===== config.mk =====
export PLATFORM = asap7
export DESIGN_NAME = expansion_shiftreg_scheduler
export DESIGN_NICKNAME = d
export VERILOG_FILES = /design/src/rtl/expansion_shiftreg_scheduler.sv
export SDC_FILE = /design/constraint.sdc
export NUM_CORES = 1
export LEC_CHECK = 0
export BUFFER_PORTS_ARGS = -buffer_cell BUFx2_ASAP7_75t_R
export CAP_MARGIN = 10
export CORE_MARGIN = 1
export CORE_UTILIZATION = 50
export CORNER = TC
export CTS_CLUSTER_SIZE = 30
export DETAILED_ROUTE_END_ITERATION = 6
export PLACE_DENSITY = 0.73
export SYNTH_ARGS = -nofsm -noshare
export SYNTH_HDL_FRONTEND = slang
export SYNTH_SLANG_ARGS = --single-unit

===== constraint.sdc =====
# times in ps, capacitances in fF
create_clock -name clk -period 400 [get_ports clk]
set_input_delay 0 -clock clk [delete_from_list [all_inputs] [get_ports clk]]
set_output_delay 0 -clock clk [all_outputs]
set_load 1 [all_outputs]

===== src/rtl/expansion_shiftreg_scheduler.sv =====
// Frame sequencer for a 74HC165 / 74HC595 serial expansion chain.
// Each frame parallel-loads the input chain, shifts WIDTH bits MSB first,
// latches the output chain and publishes the sampled input image.
// Frames start on request or from an internal refresh timer.
module expansion_shiftreg_scheduler #(
  parameter int WIDTH   = 32,
  parameter int DIVIDER = 100,
  parameter int REFRESH = 10000
) (
  input  logic             clk,
  input  logic             rst_n,
  input  logic             start,
  input  logic             auto_en,
  input  logic [WIDTH-1:0] data_out,
  output logic [WIDTH-1:0] data_in,
  output logic             busy,
  output logic             frame_done,
  output logic             SHIFT_CLK,
  output logic             SHIFT_OUT,
  input  logic             SHIFT_IN,
  output logic             SHIFT_LOAD,
  output logic             SHIFT_LATCH
);

  localparam int PW = (DIVIDER > 1) ? $clog2(DIVIDER) : 1;
  localparam int RW = (REFRESH > 1) ? $clog2(REFRESH) : 1;
  localparam logic [PW-1:0] PHASE_LAST   = PW'(DIVIDER - 1);
  localparam logic [RW-1:0] REFRESH_LAST = RW'((REFRESH > 0) ? REFRESH - 1 : 0);
  localparam logic [7:0]    BIT_LAST     = 8'(WIDTH - 1);

  typedef enum logic [2:0] {
    ST_IDLE,
    ST_LOAD,
    ST_SHIFT_LO,
    ST_SHIFT_HI,
    ST_LATCH
  } state_e;

  state_e           state_q, state_d;
  logic [PW-1:0]    phase_q, phase_d;
  logic [7:0]       bit_cnt_q, bit_cnt_d;
  logic [WIDTH-1:0] tx_q, tx_d;
  logic [WIDTH-1:0] rx_q, rx_d;
  logic [WIDTH-1:0] data_in_q, data_in_d;
  logic             pending_q, pending_d;
  logic [RW-1:0]    refresh_q, refresh_d;

  logic phase_end;
  logic refresh_hit;
  logic trigger;

  // Phase end and trigger decode shared by the FSM and the datapath.
  always_comb begin
    phase_end = (phase_q == PHASE_LAST);
    trigger   = (state_q == ST_IDLE) && (start || pending_q || refresh_hit);
  end

  // Refresh timer: free-runs while enabled, wraps on its last count and flags expiry.
  always_comb begin
    refresh_d   = '0;
    refresh_hit = 1'b0;
    if (auto_en && (REFRESH != 0)) begin
      if (refresh_q == REFRESH_LAST) begin
        refresh_hit = 1'b1;
      end else begin
        refresh_d = refresh_q + 1'b1;
      end
    end
  end

  // State register.
  always_ff @(posedge clk or negedge rst_n) begin
    if (!rst_n) begin
      state_q <= ST_IDLE;
    end else begin
      state_q <= state_d;
    end
  end

  // Next-state logic: every active phase lasts exactly DIVIDER clocks.
  always_comb begin
    state_d = state_q;
    case (state_q)
      ST_IDLE:     if (trigger) state_d = ST_LOAD;
      ST_LOAD:     if (phase_end) state_d = ST_SHIFT_LO;
      ST_SHIFT_LO: if (phase_end) state_d = ST_SHIFT_HI;
      ST_SHIFT_HI: begin
        if (phase_end) begin
          state_d = (bit_cnt_q == BIT_LAST) ? ST_LATCH : ST_SHIFT_LO;
        end
      end
      ST_LATCH:    if (phase_end) state_d = ST_IDLE;
      default:     state_d = ST_IDLE;
    endcase
  end

  // Datapath next values: shadow capture, serial sampling, counters and request flag.
  always_comb begin
    phase_d   = (state_q == ST_IDLE || phase_end) ? '0 : phase_q + 1'b1;
    tx_d      = tx_q;
    rx_d      = rx_q;
    bit_cnt_d = bit_cnt_q;
    data_in_d = data_in_q;
    pending_d = pending_q;

    if (trigger) begin
      pending_d = 1'b0;
    end else if (start || refresh_hit) begin
      pending_d = 1'b1;
    end

    case (state_q)
      ST_IDLE: begin
        if (trigger) begin
          tx_d      = data_out;
          bit_cnt_d = 8'd0;
        end
      end
      ST_SHIFT_LO: begin
        if (phase_end) begin
          for (int i = 0; i < WIDTH; i++) begin
            if (i == WIDTH - 1 - int'(bit_cnt_q)) rx_d[i] = SHIFT_IN;
          end
        end
      end
      ST_SHIFT_HI: begin
        if (phase_end) begin
          tx_d      = tx_q << 1;
          bit_cnt_d = bit_cnt_q + 8'd1;
        end
      end
      ST_LATCH: begin
        if (phase_end) data_in_d = rx_q;
      end
      default: ;
    endcase
  end

  // Datapath registers, all cleared by reset including mid-frame.
  always_ff @(posedge clk or negedge rst_n) begin
    if (!rst_n) begin
      phase_q   <= '0;
      bit_cnt_q <= '0;
      tx_q      <= '0;
      rx_q      <= '0;
      data_in_q <= '0;
      pending_q <= 1'b0;
      refresh_q <= '0;
    end else begin
      phase_q   <= phase_d;
      bit_cnt_q <= bit_cnt_d;
      tx_q      <= tx_d;
      rx_q      <= rx_d;
      data_in_q <= data_in_d;
      pending_q <= pending_d;
      refresh_q <= refresh_d;
    end
  end

  // Output decode from the current state; IDLE values double as reset values.
  always_comb begin
    busy        = 1'b0;
    frame_done  = 1'b0;
    SHIFT_CLK   = 1'b0;
    SHIFT_OUT   = 1'b0;
    SHIFT_LOAD  = 1'b1;
    SHIFT_LATCH = 1'b0;
    data_in     = data_in_q;
    case (state_q)
      ST_LOAD: begin
        busy       = 1'b1;
        SHIFT_LOAD = 1'b0;
        SHIFT_OUT  = tx_q[WIDTH-1];
      end
      ST_SHIFT_LO: begin
        busy      = 1'b1;
        SHIFT_OUT = tx_q[WIDTH-1];
      end
      ST_SHIFT_HI: begin
        busy      = 1'b1;
        SHIFT_CLK = 1'b1;
        SHIFT_OUT = tx_q[WIDTH-1];
      end
      ST_LATCH: begin
        busy        = 1'b1;
        SHIFT_LATCH = 1'b1;
        frame_done  = phase_end;
      end
      default: ;
    endcase
  end

endmodule


==> impl.org, run 1 <==
** Power and ir drop
- Cell internal power was estimated by the tool at between 0.0004 and 0.0005 W.
- Of the total power, registers draw 35.6%.
- Clock Power Share :: a little over half
- Combinational share of power :: 9.7%
- In this run the power spent charging and discharging nets is about 0.00020 W.
- For this design the ratio of total power to cell area is roughly 5600 mW/mm2.
- Share of total power consumed by net switching :: approximately 29%
- For this design the static power due to leakage is about 95 nW.
- IR analysis of the VDD net gives a maximum drop of 2680 uV.

** Timing
- Worst Max-Slew Pin Slew :: 136 ps
- RSZ-0062 raised after global routing :: no
- Setup total negative slack on the finished layout was measured at 0 ps.
- Setup violations remaining at the end of the flow were counted as 0.
- The final critical path takes up between 80 and 90% of the cycle.
- The worst path needs about 350 ps of the cycle, external delays included.
- Based on the critical path, the design can be clocked at up to roughly 2900 MHz.
- The max-slew violation count came to 0.
- The count of endpoints failing hold in the final timing report is 0.
- Max-Slew Margin vs Limit :: a little under three fifths
- Once routing completed, OpenROAD measured the worst setup slack at between 40 and 50 ps.
- Setup skew after layout :: ~5.6 ps

** Synth
- Counting every instance in the synthesized netlist gives around 670.
- Per-instance average area after synthesis :: roughly 0.15 um2
- Cell area after synthesis :: 99.0 um2
- Most area-consuming cells after synthesis :: DFFASRHQNx1_ASAP7_75t_R (49%), NAND2x1_ASAP7_75t_R (7.4%), OAI21x1_ASAP7_75t_R (7.1%)
- Sequential element share of the synthesized area :: between 40% and 50%
- The synthesized design spends more area on one cell type than any other, namely DFFASRHQNx1_ASAP7_75t_R.
- Most frequently used flop master after synthesis :: DFFASRHQNx1_ASAP7_75t_R
- The netlist uses 35 different library cells.
- The top cell type by area accounts for between 40% and 50% of the synthesized area.
- In this run, synthesis produced a sequential element count of 129.
- Yosys Warn Count :: 1
- Counting flops with an async set or reset pin after synthesis yields a share of 100%.

** Flow run
- Across the run, the number of max-cap violations was 0.

** Global routing
- Global-route wire length before repair :: slightly above 3000 um
- Overall routing resource usage :: a little under 9%
- Vias in the first global route :: between 6,000 and 7,000
- Maximum number of pins on one net before global-route repair :: 66
- The total overflow left after global routing is 0.

** Routing
- For this block, the via count after detailed routing is between 7,000 and 8,000.
- The detailed router put a total of 628 um of wire on M2.
- In this run the remaining antenna-violating nets after routing total 0.
- Dividing the detail-routed wire length by the instance count gives 1.67 um.
- Count of TritonRoute iterations in the first routing pass :: 3
- DRC :: 0
- Total detailed-routing wirelength :: approximately 1800 um
- M4 routed wirelength :: 147 um
- Number of DRC violations after detailed-routing iteration 0 :: about 180
- Using the TritonRoute via totals, the vias-per-cell ratio works out to roughly 6.5.
- Highest Signal Layer :: M5
- The routed design uses around 990 um of M3 wire.

** Floorplan
- Cell Rows :: between 50 and 60
- From left edge to right edge, the die measures roughly 16 um.
- The die covers approximately 260 um2.
- Placeable Area :: 193 um2
- Die height :: 16.1 um
- Effective utilization at floorplan :: 51.2%
- During I/O placement, the number of pins put on the boundary was between 70 and 80.

** Status
- The flow ran to the end, and the final reports show no timing, DRC or antenna violations.

** Placement
- RePlAce Congestion :: ~0.57
- Timing analysis after detailed placement gives a worst setup slack of 71.9 ps.
- During placement, the flow inserted port buffers numbering 74.
- Total half-perimeter wirelength after legalization and detailed placement :: 1230 um

** CTS
- H-tree levels :: 4
- Sinks on the clock net :: approximately 130
- Post CTS Setup Buffer Count :: 0
- Buffer levels on the longest clock path :: 2
- TritonCTS clock tree :: built
- The cell sitting at the root of the clock tree is a BUFx4_ASAP7_75t_R.
- Clock-pin slew was measured on the worst setup and hold paths at about 16 ps.
- After clock tree synthesis, the flow added hold-fix buffers numbering ~110.
- Worst skew pair latency :: 84 ps
- In this run, CTS created clock tree buffers numbering 17.

** Hold path
- Hold WC Path Type :: in2reg
- Startpoint of the worst hold path :: data_out[15]
- Worst-case hold path end point :: tx_q[15]$_DFFE_PN0P_
- The worst hold path was traced through 7 stages.

** Final layout
- The layout has 1,013 filler cells.
- Across the whole layout, storage elements account for around 50 um2.
- Number of nets in the layout :: between 1,000 and 1,500
- Share of post-route cells with drive strength above 1 :: 37.4%
- Compared with the post-synthesis result, the final layout area differs by 24.4%.
- Area of the multi-input gates :: approximately 44 um2
- Inserted Diodes :: 0

** Worst setup path
- Cells along the critical path :: NAND2x1 > NOR2x1 > AND3x1 > BUFx10 > BUFx2
- CP arrival :: approximately 350 ps
- CP max stage delay :: 85 ps
- The endpoint identified for the worst register-to-register timing path is bit_cnt_q[6]$_DFFE_PN0P_.
- Family with the most delay on the worst path :: simple AND/OR/NAND/NOR gates
- The worst setup path is launched from a flop.
- Together, buffers and inverters on the worst path number 2.
- Type of element capturing the critical path :: output pin
- For the worst setup path, the data required time is ~400 ps.
- Max stage delay cell, worst path :: DFFASRHQNx1_ASAP7_75t_R
- Source of the worst register-to-register timing path :: state_q[2]$_DFFE_PN0P_
- Register-to-register path setup slack :: 63 ps
- Of all nets on the critical path, the largest fanout is between 60 and 70.
- Number of cells traversed by the worst register-to-register path :: 7
- The critical path in this run is classified as reg2out.
==> worst max-delay path by stage <==
stage,to,from,slack (ps),depth (start not counted)
after detailed placement,bit_cnt_q[6]$_DFFE_PN0P_,state_q[2]$_DFFE_PN0P_,72,7
final,frame_done,state_q[1]$_DFFE_PN0P_,50,5
after global placement,rx_q[5]$_DFFE_PN0P_,phase_q[0]$_DFF_PN0_,77,5
after floorplan,tx_q[10]$_DFFE_PN0P_,refresh_q[0]$_DFF_PN0_,101,7
after global routing,frame_done,state_q[1]$_DFFE_PN0P_,35,5
after CTS,frame_done,state_q[1]$_DFFE_PN0P_,56,5
==> cells in the mapped netlist (4+ instances only) <==
cell type,number
NOR2x1_ASAP7_75t_R,10
AOI21x1_ASAP7_75t_R,10
BUFx6f_ASAP7_75t_R,4
NAND2x1_ASAP7_75t_R,84
AO21x1_ASAP7_75t_R,6
AND5x1_ASAP7_75t_R,4
OR4x1_ASAP7_75t_R,10
BUFx3_ASAP7_75t_R,4
XNOR2x2_ASAP7_75t_R,5
INVx1_ASAP7_75t_R,54
BUFx2_ASAP7_75t_R,30
AND4x1_ASAP7_75t_R,5
DFFASRHQNx1_ASAP7_75t_R,129
AND3x1_ASAP7_75t_R,33
AND2x2_ASAP7_75t_R,41
OA21x2_ASAP7_75t_R,68
OAI21x1_ASAP7_75t_R,60
OR2x2_ASAP7_75t_R,14
OR3x1_ASAP7_75t_R,67
==> metrics by stage <==
stage                     cells  hold WS (ps)  util (%)  cell area, um2  power [W]
after global placement      940          35.5      57.0             110   0.000296
after detailed placement    940          36.4      57.0             110   0.000296
after CTS                  1080         0.351      63.6             123   0.000687
after floorplan             795         -21.2         -             105   0.000280
after global routing       1082          1.09      63.7             123   0.000705
final                      1082          4.15      63.7             123   0.000685
==> registers in the layout (all words and copies together), names as in the netlist <==
name	count
bit_cnt_q	8
pending_q	1
rx_q	32
data_in	32
phase_q	7
state_q	3
refresh_q	14
tx_q	32
==> worst min-delay path, cell delays in order <==
cell and delay [ps]:
BUFx2_ASAP7_75t_R 15, BUFx2_ASAP7_75t_R 17, BUFx2_ASAP7_75t_R 17, NAND2x1_ASAP7_75t_R 10
BUFx2_ASAP7_75t_R 17, OA21x2_ASAP7_75t_R 17, OAI21x1_ASAP7_75t_R 8
==> kinds of logic (layout without fill, tap and decap cells) <==
logic type      after synthesis  in the layout  share of synthesized area, %
compound gates              158            158                          17.9
xor+xnor                      8              8                          1.30
buf+inv                      97            282                          6.49
flops                       129            129                          49.4
other cells                   1            129                        0.0442
simple gates                274            274                          24.9
==> cells in the final DEF (no fill, tap or decap), drive strengths merged, types with 3 or more instances in the layout <==
cell type / Yosys / final
BUF: 41 / 215
OR3: 67 / 67
XOR2: 3 / 3
NAND2: 84 / 84
NOR2: 11 / 11
AND2: 41 / 41
AND4: 5 / 5
OR2: 14 / 14
INV: 56 / 67
DFFASRHQN: 129 / 129
XNOR2: 5 / 5
AOI21: 10 / 10
OA21: 68 / 68
OR4: 10 / 10
AND5: 4 / 4
OA211: 3 / 3
OAI21: 60 / 60
TIEHI: 1 / 129
AO21: 6 / 6
AND3: 33 / 33
==> power by group through the flow <==
stage                     clock network (W)   logic, W  registers, W
after floorplan                           0  0.0000312      0.000248
after global placement                    0  0.0000468      0.000249
after detailed placement                  0  0.0000473      0.000249
after CTS                          0.000378  0.0000653      0.000244
after global routing               0.000391  0.0000703      0.000244
final                              0.000375  0.0000663      0.000244
==> cell type report <==
type / instances / share of cell area (%)
tie: 129 / 4.58
timing repair buffer: 195 / 11.9
inverter: 56 / 2.05
tap: 102 / 2.41
clock buffer: 20 / 3.12
multi-input combinational: 440 / 35.4
clock inverter: 11 / 0.793
sequential: 129 / 39.7
==> metal layers <==
layer,vias to the layer above,GRT usage (%)
M2,3876,18.7
M7,-,0
M1,2711,-
M5,0,2.16
M3,363,19.5
M6,0,0
M4,55,2.64
Power figures use the tool's default switching activity.
==> run 2, diff against run 1 <==
Settings changed: ABC_AREA set to 1, CAP_MARGIN 10 to 0, CTS_CLUSTER_SIZE 30 to 10.
==> run 2 against run 1 <==
Against the previous run: the run now ends with hold timing, slew limit unresolved; synthesized area rose by 10%; synthesized cell count rose by 16%; hold slack got worse by 8.4 ps; power rose by 50%; register-to-register slack got worse by 22 ps; sequential power rose by 70%; clock power rose by 5.3%; flip-flop and latch count did not move; fmax fell by 2.3%; critical path type is now reg2reg.
==> impl.org, run 2 <==
** Floorplan
- The overall die width came to 16.8 um (+4.2%).
- Effective utilization at floorplan :: 50.8% (-0.38 points)
- The height of the chip was 16.8 um (+4.2%).
- The core footprint is 214 um2 (+11%).
- Die area :: 281 um2 (+8.7%)
- The count of boundary I/O pins came to 75 (unchanged).
- Cell Rows :: 54 (+5.9%)

** Synth
- The average cell area after synthesis came to 0.141 um2 (-5.1%).
- Most area-consuming cells after synthesis :: DFFASRHQNx1_ASAP7_75t_R (45%), NAND2x1_ASAP7_75t_R (8.8%), OAI21x1_ASAP7_75t_R (8.5%)
- The share of flip-flops with an asynchronous set or reset is 100% (unchanged).
- Post-synth top area cell :: DFFASRHQNx1_ASAP7_75t_R
- Yosys cell types :: 29 (-17%)
- The synthesized instance count is 773 (+16%).
- Yosys Warn Count :: 1 (unchanged)
- Cell area after synthesis :: 109 um2 (+10%)
- The area share of the leading cell type in the synthesized netlist is 44.9% (-4.5 points).
- Number of synthesized register bits :: 129 (unchanged)
- Yosys instantiated no cell more often than DFFASRHQNx1_ASAP7_75t_R.
- In the synthesized netlist, the cells that appear most often are DFFASRHQNx1_ASAP7_75t_R (129), NAND2x1_ASAP7_75t_R (110), INVx1_ASAP7_75t_R (106).
- Sequential element share of the synthesized area :: 44.9% (-4.5 points)
- Most frequently used flop master after synthesis :: DFFASRHQNx1_ASAP7_75t_R

** Final layout
- Leaving out fill and tap cells, the most frequent cells in the layout are BUFx2_ASAP7_75t_R (184), DFFASRHQNx1_ASAP7_75t_R (129), TIEHIx1_ASAP7_75t_R (129).
- The proportion of layout cells with a drive suffix above 1 was 23.8% (-14 points).
- Final Non-Filler Cells :: 1,199 (+11%)
- The antenna diode count came to 0 (unchanged).
- Most common library cell in the layout ignoring fill and taps :: BUFx2_ASAP7_75t_R
- The net count reported at finish is 1,115 (+11%).
- Layout overhead on the synthesized area :: 22.9%

** Worst setup path
- Biggest fanout along the worst timing path :: 63 (-3.1%)
- Tracing the worst setup path back leads to its startpoint at state_q[0]$_DFFE_PN0P_.
- The delay contributed by the slowest stage of the critical path came to 86 ps (about the same).
- Cells along the critical path :: NAND2x1 > NOR2x1 > INVx1 > OAI21x1 > BUFx6f > NAND2x1 > OAI21x1
- CP arrival :: 432 ps (+81 ps)
- The setup path with the least slack is of type reg2reg.
- Type of element capturing the critical path :: flop
- Source of the worst register-to-register timing path :: state_q[0]$_DFFE_PN0P_
- The slowest stage of the critical path belongs to the cell DFFASRHQNx1_ASAP7_75t_R.
- Startpoint types :: flop
- Required arrival time at the worst endpoint :: 473 ps (+73 ps)

** Routing
- M2 wire length :: 802 um (+28%)
- Per-cell routed wire length :: 1.68 um (about the same)
- Via total after detailed routing :: 7,543 (+7.7%)
- Total detailed-routing wirelength :: 2010 um (+11%)
- DRC :: 0 (unchanged)
- The sum of M4 wire segment lengths after detailed routing is 157 um (+6.8%).
- The M3 wire length is 1000 um (+1.1%).
- Number of DRC violations after detailed-routing iteration 0 :: 166 (-8.3%)
- The number of iterations in the first detailed-routing pass was 4 (+1).
- Remaining antenna violation count :: 0 (unchanged)
- The detail-routed via count per cell came to 6.29 (-2.8%).

** Timing
- The worst slack on hold paths is -4.21 ps (-8.36 ps).
- The count of endpoints failing hold in the final timing report came to 3 (+3).
- Final worst setup slack :: 41.2 ps (-8.38 ps)
- The slew at the pin closest to its max-slew limit came to 349 ps (+213 ps).
- Setup skew after layout :: 7.61 ps (+1.99 ps)
- Summed negative setup slack over all endpoints :: 0 ps (unchanged)
- Setup-failing EPs final :: 0 (unchanged)
- The worst max-slew margin expressed relative to the limit came to -9.06% (-67 points).
- Setup repair after global routing left no endpoint under its margin.
- The post-route clock period utilization was 89.7% (+2.1 points).
- Shortest period the worst path allows :: 359 ps (+8.38 ps)
- The max-slew violation count is 28 (+28).
- The upper clock frequency limit was 2790 MHz (-2.3%).

** CTS
- Resize count post-CTS :: 0
- The clock latency reported for the late side of the worst-skew pair is 86 ps (+2 ps).
- CTS buffer count :: 17 (unchanged)
- Buffer cell driving the clock tree root :: BUFx4_ASAP7_75t_R
- The maximum buffer depth of the clock tree is 2 (unchanged).
- The sink count of the clock tree was 129 (unchanged).
- The clock transition time at the flip-flop clock pins of the worst setup and hold paths came to 15 ps (about the same).
- TritonCTS clock tree :: built
- H-tree levels :: 4 (unchanged)

** Placement
- Pre-CTS setup slack :: 69.4 ps (-2.43 ps)
- The number of buffers added on ports came to 74 (unchanged).
- RePlAce Congestion :: 0.550 (-3.5%)
- Total half-perimeter wirelength after legalization and detailed placement :: 1340 um (+9.6%)
- The cell total after placement came to 1,057 (+12%).

** Power and ir drop
- IR Drop Worst-Case VDD :: 3260 uV (+22%)
- The leakage power total was 97.7 nW (+2.3%).
- The total power divided by cell area came to 7700 mW/mm2 (+39%).

** Global routing
- The global-route congestion overflow total came to 0 (unchanged).
- Global-route wire length before repair :: 3350 um (+9.5%)
- The pin count of the biggest net entering global routing was 105 (+59%).
- Vias in the first global route :: 7,005 (+5.3%)
- The global routing usage summed across all routing layers is 9.05% (+0.22 points).

** Hold path
- The min-delay analysis places its worst path in the category in2async.

** Flow run
- The max capacitance violation total is 0 (unchanged).

** Status
- The flow ran to the end, but the final reports show violations.
- Failing checks :: hold timing, slew limit
## run 2: cell types whose count changed after synthesis, sizes merged, moves of 19 or more
cell,before,now
NOR2,11,77
AO21,6,70
OA21,68,4
INV,56,112
OR3,67,13
NAND3,2,47
AND2,41,9
NAND2,84,116
OAI21,60,79
## run 2: final cells by class
type	instances	area, um2
multi-input cells	494	51.4
repair buffers	195	14.6
clock inverters	10	0.889
inverters	112	5.00
tie cells	129	5.64
clock buffers	22	4.23
fillers	1116	80.4
flip-flops and latches	129	48.9
well taps	108	3.15
## run 2: repair_timing
action                    4_1_cts  5_1_grt
hold buffers                  110        0
setup buffers                   0        0
hold endpoints to repair      193        0
## run 2: report_power, final
group | internal (W) | switching, W | total, W | leakage, nW
Clock | 0.000229 | 0.000166 | 0.000395 | 7.31
Combinational | 0.0000794 | 0.000140 | 0.000220 | 69.0
Sequential | 0.000362 | 0.0000545 | 0.000416 | 21.3
## run 2: per-stage QoR
step                power, W  hold slack, ps  area (um2)  util (%)
finish               0.00103           -4.21         134      62.5
global route         0.00106           0.373         134      62.5
CTS                  0.00103            1.50         134      62.5
detailed placement  0.000622            37.0         121      56.3
global placement    0.000618            37.5         121      56.3
floorplan           0.000604           -21.2         114         -
## run 2: worst paths after layout
kind	end	slack, ps	cells after the start
max	tx_q[15]$_DFFE_PN0P_	41	7
min	rx_q[17]$_DFFE_PN0P_	-4	6
max reg2reg	tx_q[15]$_DFFE_PN0P_	41	7
min reg2reg	tx_q[26]$_DFFE_PN0P_	58	1
max in group asynchronous	refresh_q[4]$_DFF_PN0_	285	6
min in group clk	rx_q[22]$_DFFE_PN0P_	3	4
## run 2: metal layers
layer	share of wire, %	vias to the layer above	GRT usage [%]
M5	2.2	0	2.00
M6	0	0	0
M3	50	331	17.8
M2	40	4195	22.1
M4	7.8	61	2.54
M1	-	2956	-
M7	0	-	0
## run 2: cells by family (layout without fill, tap and decap cells)
logic type | count (synthesis) | in the layout | share of synthesized area (%)
AND/OR/NAND/NOR | 330 | 330 | 31.4
AO/OA/AOI/OAI | 162 | 162 | 15.4
buffers and inverters | 149 | 339 | 7.87
flip-flops | 129 | 129 | 44.9
XOR/XNOR | 2 | 2 | 0.295
other | 1 | 129 | 0.0402
## run 2: worst max-delay path, delay by kind of cell, from the launching register on
kind,cells,cell delay [ps]
AND/OR/NAND/NOR,3,124
flip-flops,1,86
buffers and inverters,2,68
AO/OA/AOI/OAI,2,31
==> run 3, diff against run 2 <==
Settings changed: CORE_UTILIZATION 50 to 25, PLACE_DENSITY 0.73 to 0.44.
==> run 3 against run 2 <==
Against the previous run: the flow now finishes without violations; register-to-register slack is essentially flat; critical path depth up 2; sequential share of layout area fell by 0.85 points; wire length up 12%; flip-flop and latch count did not move; final area increased by 2.4%; global-route usage fell by 3.6 points; fmax is 0.30% higher; sequential power barely moved; die area up 86%; power grew 3.4%; critical path type unchanged; largest cell class unchanged; non-clock buffer count up 18.
==> impl.org, run 3 (synthesized netlist as in run 2, its figures left out) <==
** Final layout
- Most common library cell in the layout ignoring fill and taps :: BUFx2_ASAP7_75t_R
- The net count reported at finish came to 1,133 (+1.6%).
- Share of post-route cells with drive strength above 1 :: 25.1% (+1.2 points)
- Commonest cells after routing, fill and taps aside :: BUFx2_ASAP7_75t_R (198), DFFASRHQNx1_ASAP7_75t_R (129), TIEHIx1_ASAP7_75t_R (129)
- Inserted Diodes :: 0 (unchanged)
- The final instance area came to 137 um2 (+2.4%).
- Layout overhead on the synthesized area :: 25.8%

** Global routing
- The global-route congestion overflow total was 0 (unchanged).
- Maximum number of pins on one net before global-route repair :: 76 (-28%)
- The number of global-route vias before repair was 7,069 (+0.91%).
- The global routing usage summed across all routing layers is 5.45% (-3.6 points).
- Global-route wire length before repair :: 3630 um (+8.2%)

** CTS
- The sink count of the clock tree was 129 (unchanged).
- Post CTS Setup Buffer Count :: 0 (unchanged)
- Worst skew pair latency :: 86 ps (about the same)
- The maximum buffer depth of the clock tree is 2 (unchanged).
- The number of buffers inserted by hold repair at cts is 124 (+13%).
- CTS buffer count :: 17 (unchanged)
- Clock-pin slew reported for the worst setup and hold paths after clock tree synthesis :: 16 ps (about the same)
- TritonCTS clock tree :: built
- Buffer cell driving the clock tree root :: BUFx4_ASAP7_75t_R
- The number of H-tree levels came to 4 (unchanged).

** Hold path
- Number of cells traversed by the worst hold path :: 7
- Startpoint of the worst hold path :: data_out[27]
- Hold WC Path Type :: in2reg

** Worst setup path
- Family with the most delay on the worst path :: simple AND/OR/NAND/NOR gates
- Biggest fanout along the worst timing path :: 33 (-48%)
- The register-to-register setup slack is 42 ps (about the same).
- The logic depth of the worst path, buffers included came to 9 (+2).
- The worst setup path is launched from a flop.
- The most critical setup path has its startpoint at state_q[2]$_DFFE_PN0P_.
- Critical setup path kind :: reg2reg
- Max stage delay cell, worst path :: DFFASRHQNx1_ASAP7_75t_R
- Cells along the critical path :: NAND2x2 > NOR2x2 > AND3x2 > INVx2 > OAI21x1 > BUFx10 > NAND2x1 > BUFx2 > OAI21x1
- The required time at the worst-slack endpoint is 478 ps (+5 ps).
- The critical path buffer and inverter count is 3 (+1).
- CP arrival :: 436 ps (+4 ps)
- The depth of the most critical reg-to-reg path is 9 (+2).
- Type of element capturing the critical path :: flop
- The startpoint identified for the worst register-to-register timing path is state_q[2]$_DFFE_PN0P_.
- Most repeated library cell on the critical path :: OAI21x1_ASAP7_75t_R
- The delay contributed by the slowest stage of the critical path is 87 ps (about the same).

** Floorplan
- Die area :: 523 um2 (+86%)
- The overall die width is 22.9 um (+36%).
- Die height :: 22.9 um (+36%)
- Boundary pin count :: 75 (unchanged)
- The core footprint came to 427 um2 (+99%).
- The total number of placement rows came to 76 (+41%).
- The starting utilization of the core area came to 25.5% (-25 points).

** Routing
- The number of iterations in the first detailed-routing pass is 3 (-1).
- DRC :: 0 (unchanged)
- Number of DRC violations after detailed-routing iteration 0 :: 170 (+2.4%)
- DR vias/cell :: 5.94 (-5.5%)
- Remaining antenna violation count :: 0 (unchanged)
- Total detailed-routing wirelength :: 2250 um (+12%)
- Per-cell routed wire length :: 1.79 um (+6.6%)
- The number of vias in the routed layout came to 7,495 (-0.64%).

** Timing
- Shortest period the worst path allows :: 358 ps (-1.09 ps)
- Count of pins over their slew limit :: 0 (-100%)
- Summed negative setup slack over all endpoints :: 0 ps (unchanged)
- The total of endpoints with negative setup slack in the final report was 0 (unchanged).
- Minimum hold slack :: 5.08 ps (+9.29 ps)
- Max Freq :: 2800 MHz (+0.30%)
- Max-Slew Margin vs Limit :: 47.6% (+57 points)
- Setup repair after global routing left no endpoint under its margin.
- The slew at the pin closest to its max-slew limit was 168 ps (-181 ps).
- Number of hold-slack violations in the final timing report :: 0 (-3)
- The final setup skew came to 5.43 ps (-2.18 ps).
- The post-route clock period utilization was 89.4% (-0.27 points).

** Placement
- Number of buffer cells added on primary ports :: 74 (unchanged)
- The routability congestion estimate is 0.532 (-3.3%).
- Total half-perimeter wirelength after legalization and detailed placement :: 1590 um (+18%)
- Placed instance area :: 122 um2 (+1.5%)

** Flow run
- Count of max-cap constraint violations :: 0 (unchanged)

** Power and ir drop
- IR Drop Worst-Case VDD :: 2830 uV (-13%)
- Static leakage power :: 100 nW (+2.9%)
- Power density cells :: 7780 mW/mm2 (+0.97%)

** Status
- Run status :: finished, final reports clean
-- run 3: changes by cell type in the layout (fill, tap and decap cells not counted), moves of 2 or more --
cell / delta
BUFx3_ASAP7_75t_R: +2
BUFx8_ASAP7_75t_R: +2
BUFx2_ASAP7_75t_R: +14
BUFx10_ASAP7_75t_R: +4
INVx6_ASAP7_75t_R: -2
-- run 3: worst paths after layout --
path	endpoint
worst max-delay path	tx_q[13]$_DFFE_PN0P_
worst min-delay path	tx_q[27]$_DFFE_PN0P_
worst max register to register	tx_q[13]$_DFFE_PN0P_
worst min register to register	tx_q[12]$_DFFE_PN0P_
max in group asynchronous	tx_q[3]$_DFFE_PN0P_
min in group asynchronous	phase_q[5]$_DFF_PN0_
-- run 3: area by class of cell --
cell class / instances / area (um2)
repair buffers: 213 / 16.3
clock buffers: 26 / 4.88
clock inverters: 6 / 0.467
inverters: 112 / 5.00
fillers: 2107 / 290
multi-input cells: 494 / 51.4
flip-flops and latches: 129 / 48.9
tie cells: 129 / 5.64
well taps: 152 / 4.43
-- run 3: where the power goes --
| group | switching (W) | total, W | internal [W] |
|---|---|---|---|
| sequential | 0.0000526 | 0.000414 | 0.000362 |
| clock | 0.000160 | 0.000414 | 0.000254 |
| combinational | 0.000144 | 0.000237 | 0.0000931 |
| total | 0.000357 | 0.00107 | 0.000709 |
-- run 3: stage by stage --
stage	util, %	cells	worst slack, ps	total power (W)
3_3_place_gp	28.7	1105	66.2	0.000630
4_1_cts	32.1	1261	52.4	0.00108
5_1_grt	32.1	1261	32.0	0.00111
2_1_floorplan	-	901	109	0.000604
6_report	32.1	1261	42.3	0.00107
3_5_place_dp	28.7	1105	62.7	0.000631
-- run 3: metal layers --
layer,routed length [um],vias to the layer above,GRT usage (%),part of all wire [%]
M3,1050,204,10.1,47
M1,-,2991,-,-
M4,111,65,1.65,4.9
M7,0,-,0,0
M2,1020,4235,13.1,45
M6,0,0,0,0
M5,77,0,2.01,3.4
-- run 3: worst register-to-register path: cells and delay by family, from the launching register on --
family	cells	stage delay, ps
compound gates	2	46
buf+inv	3	83
flops	1	87
simple gates	4	135
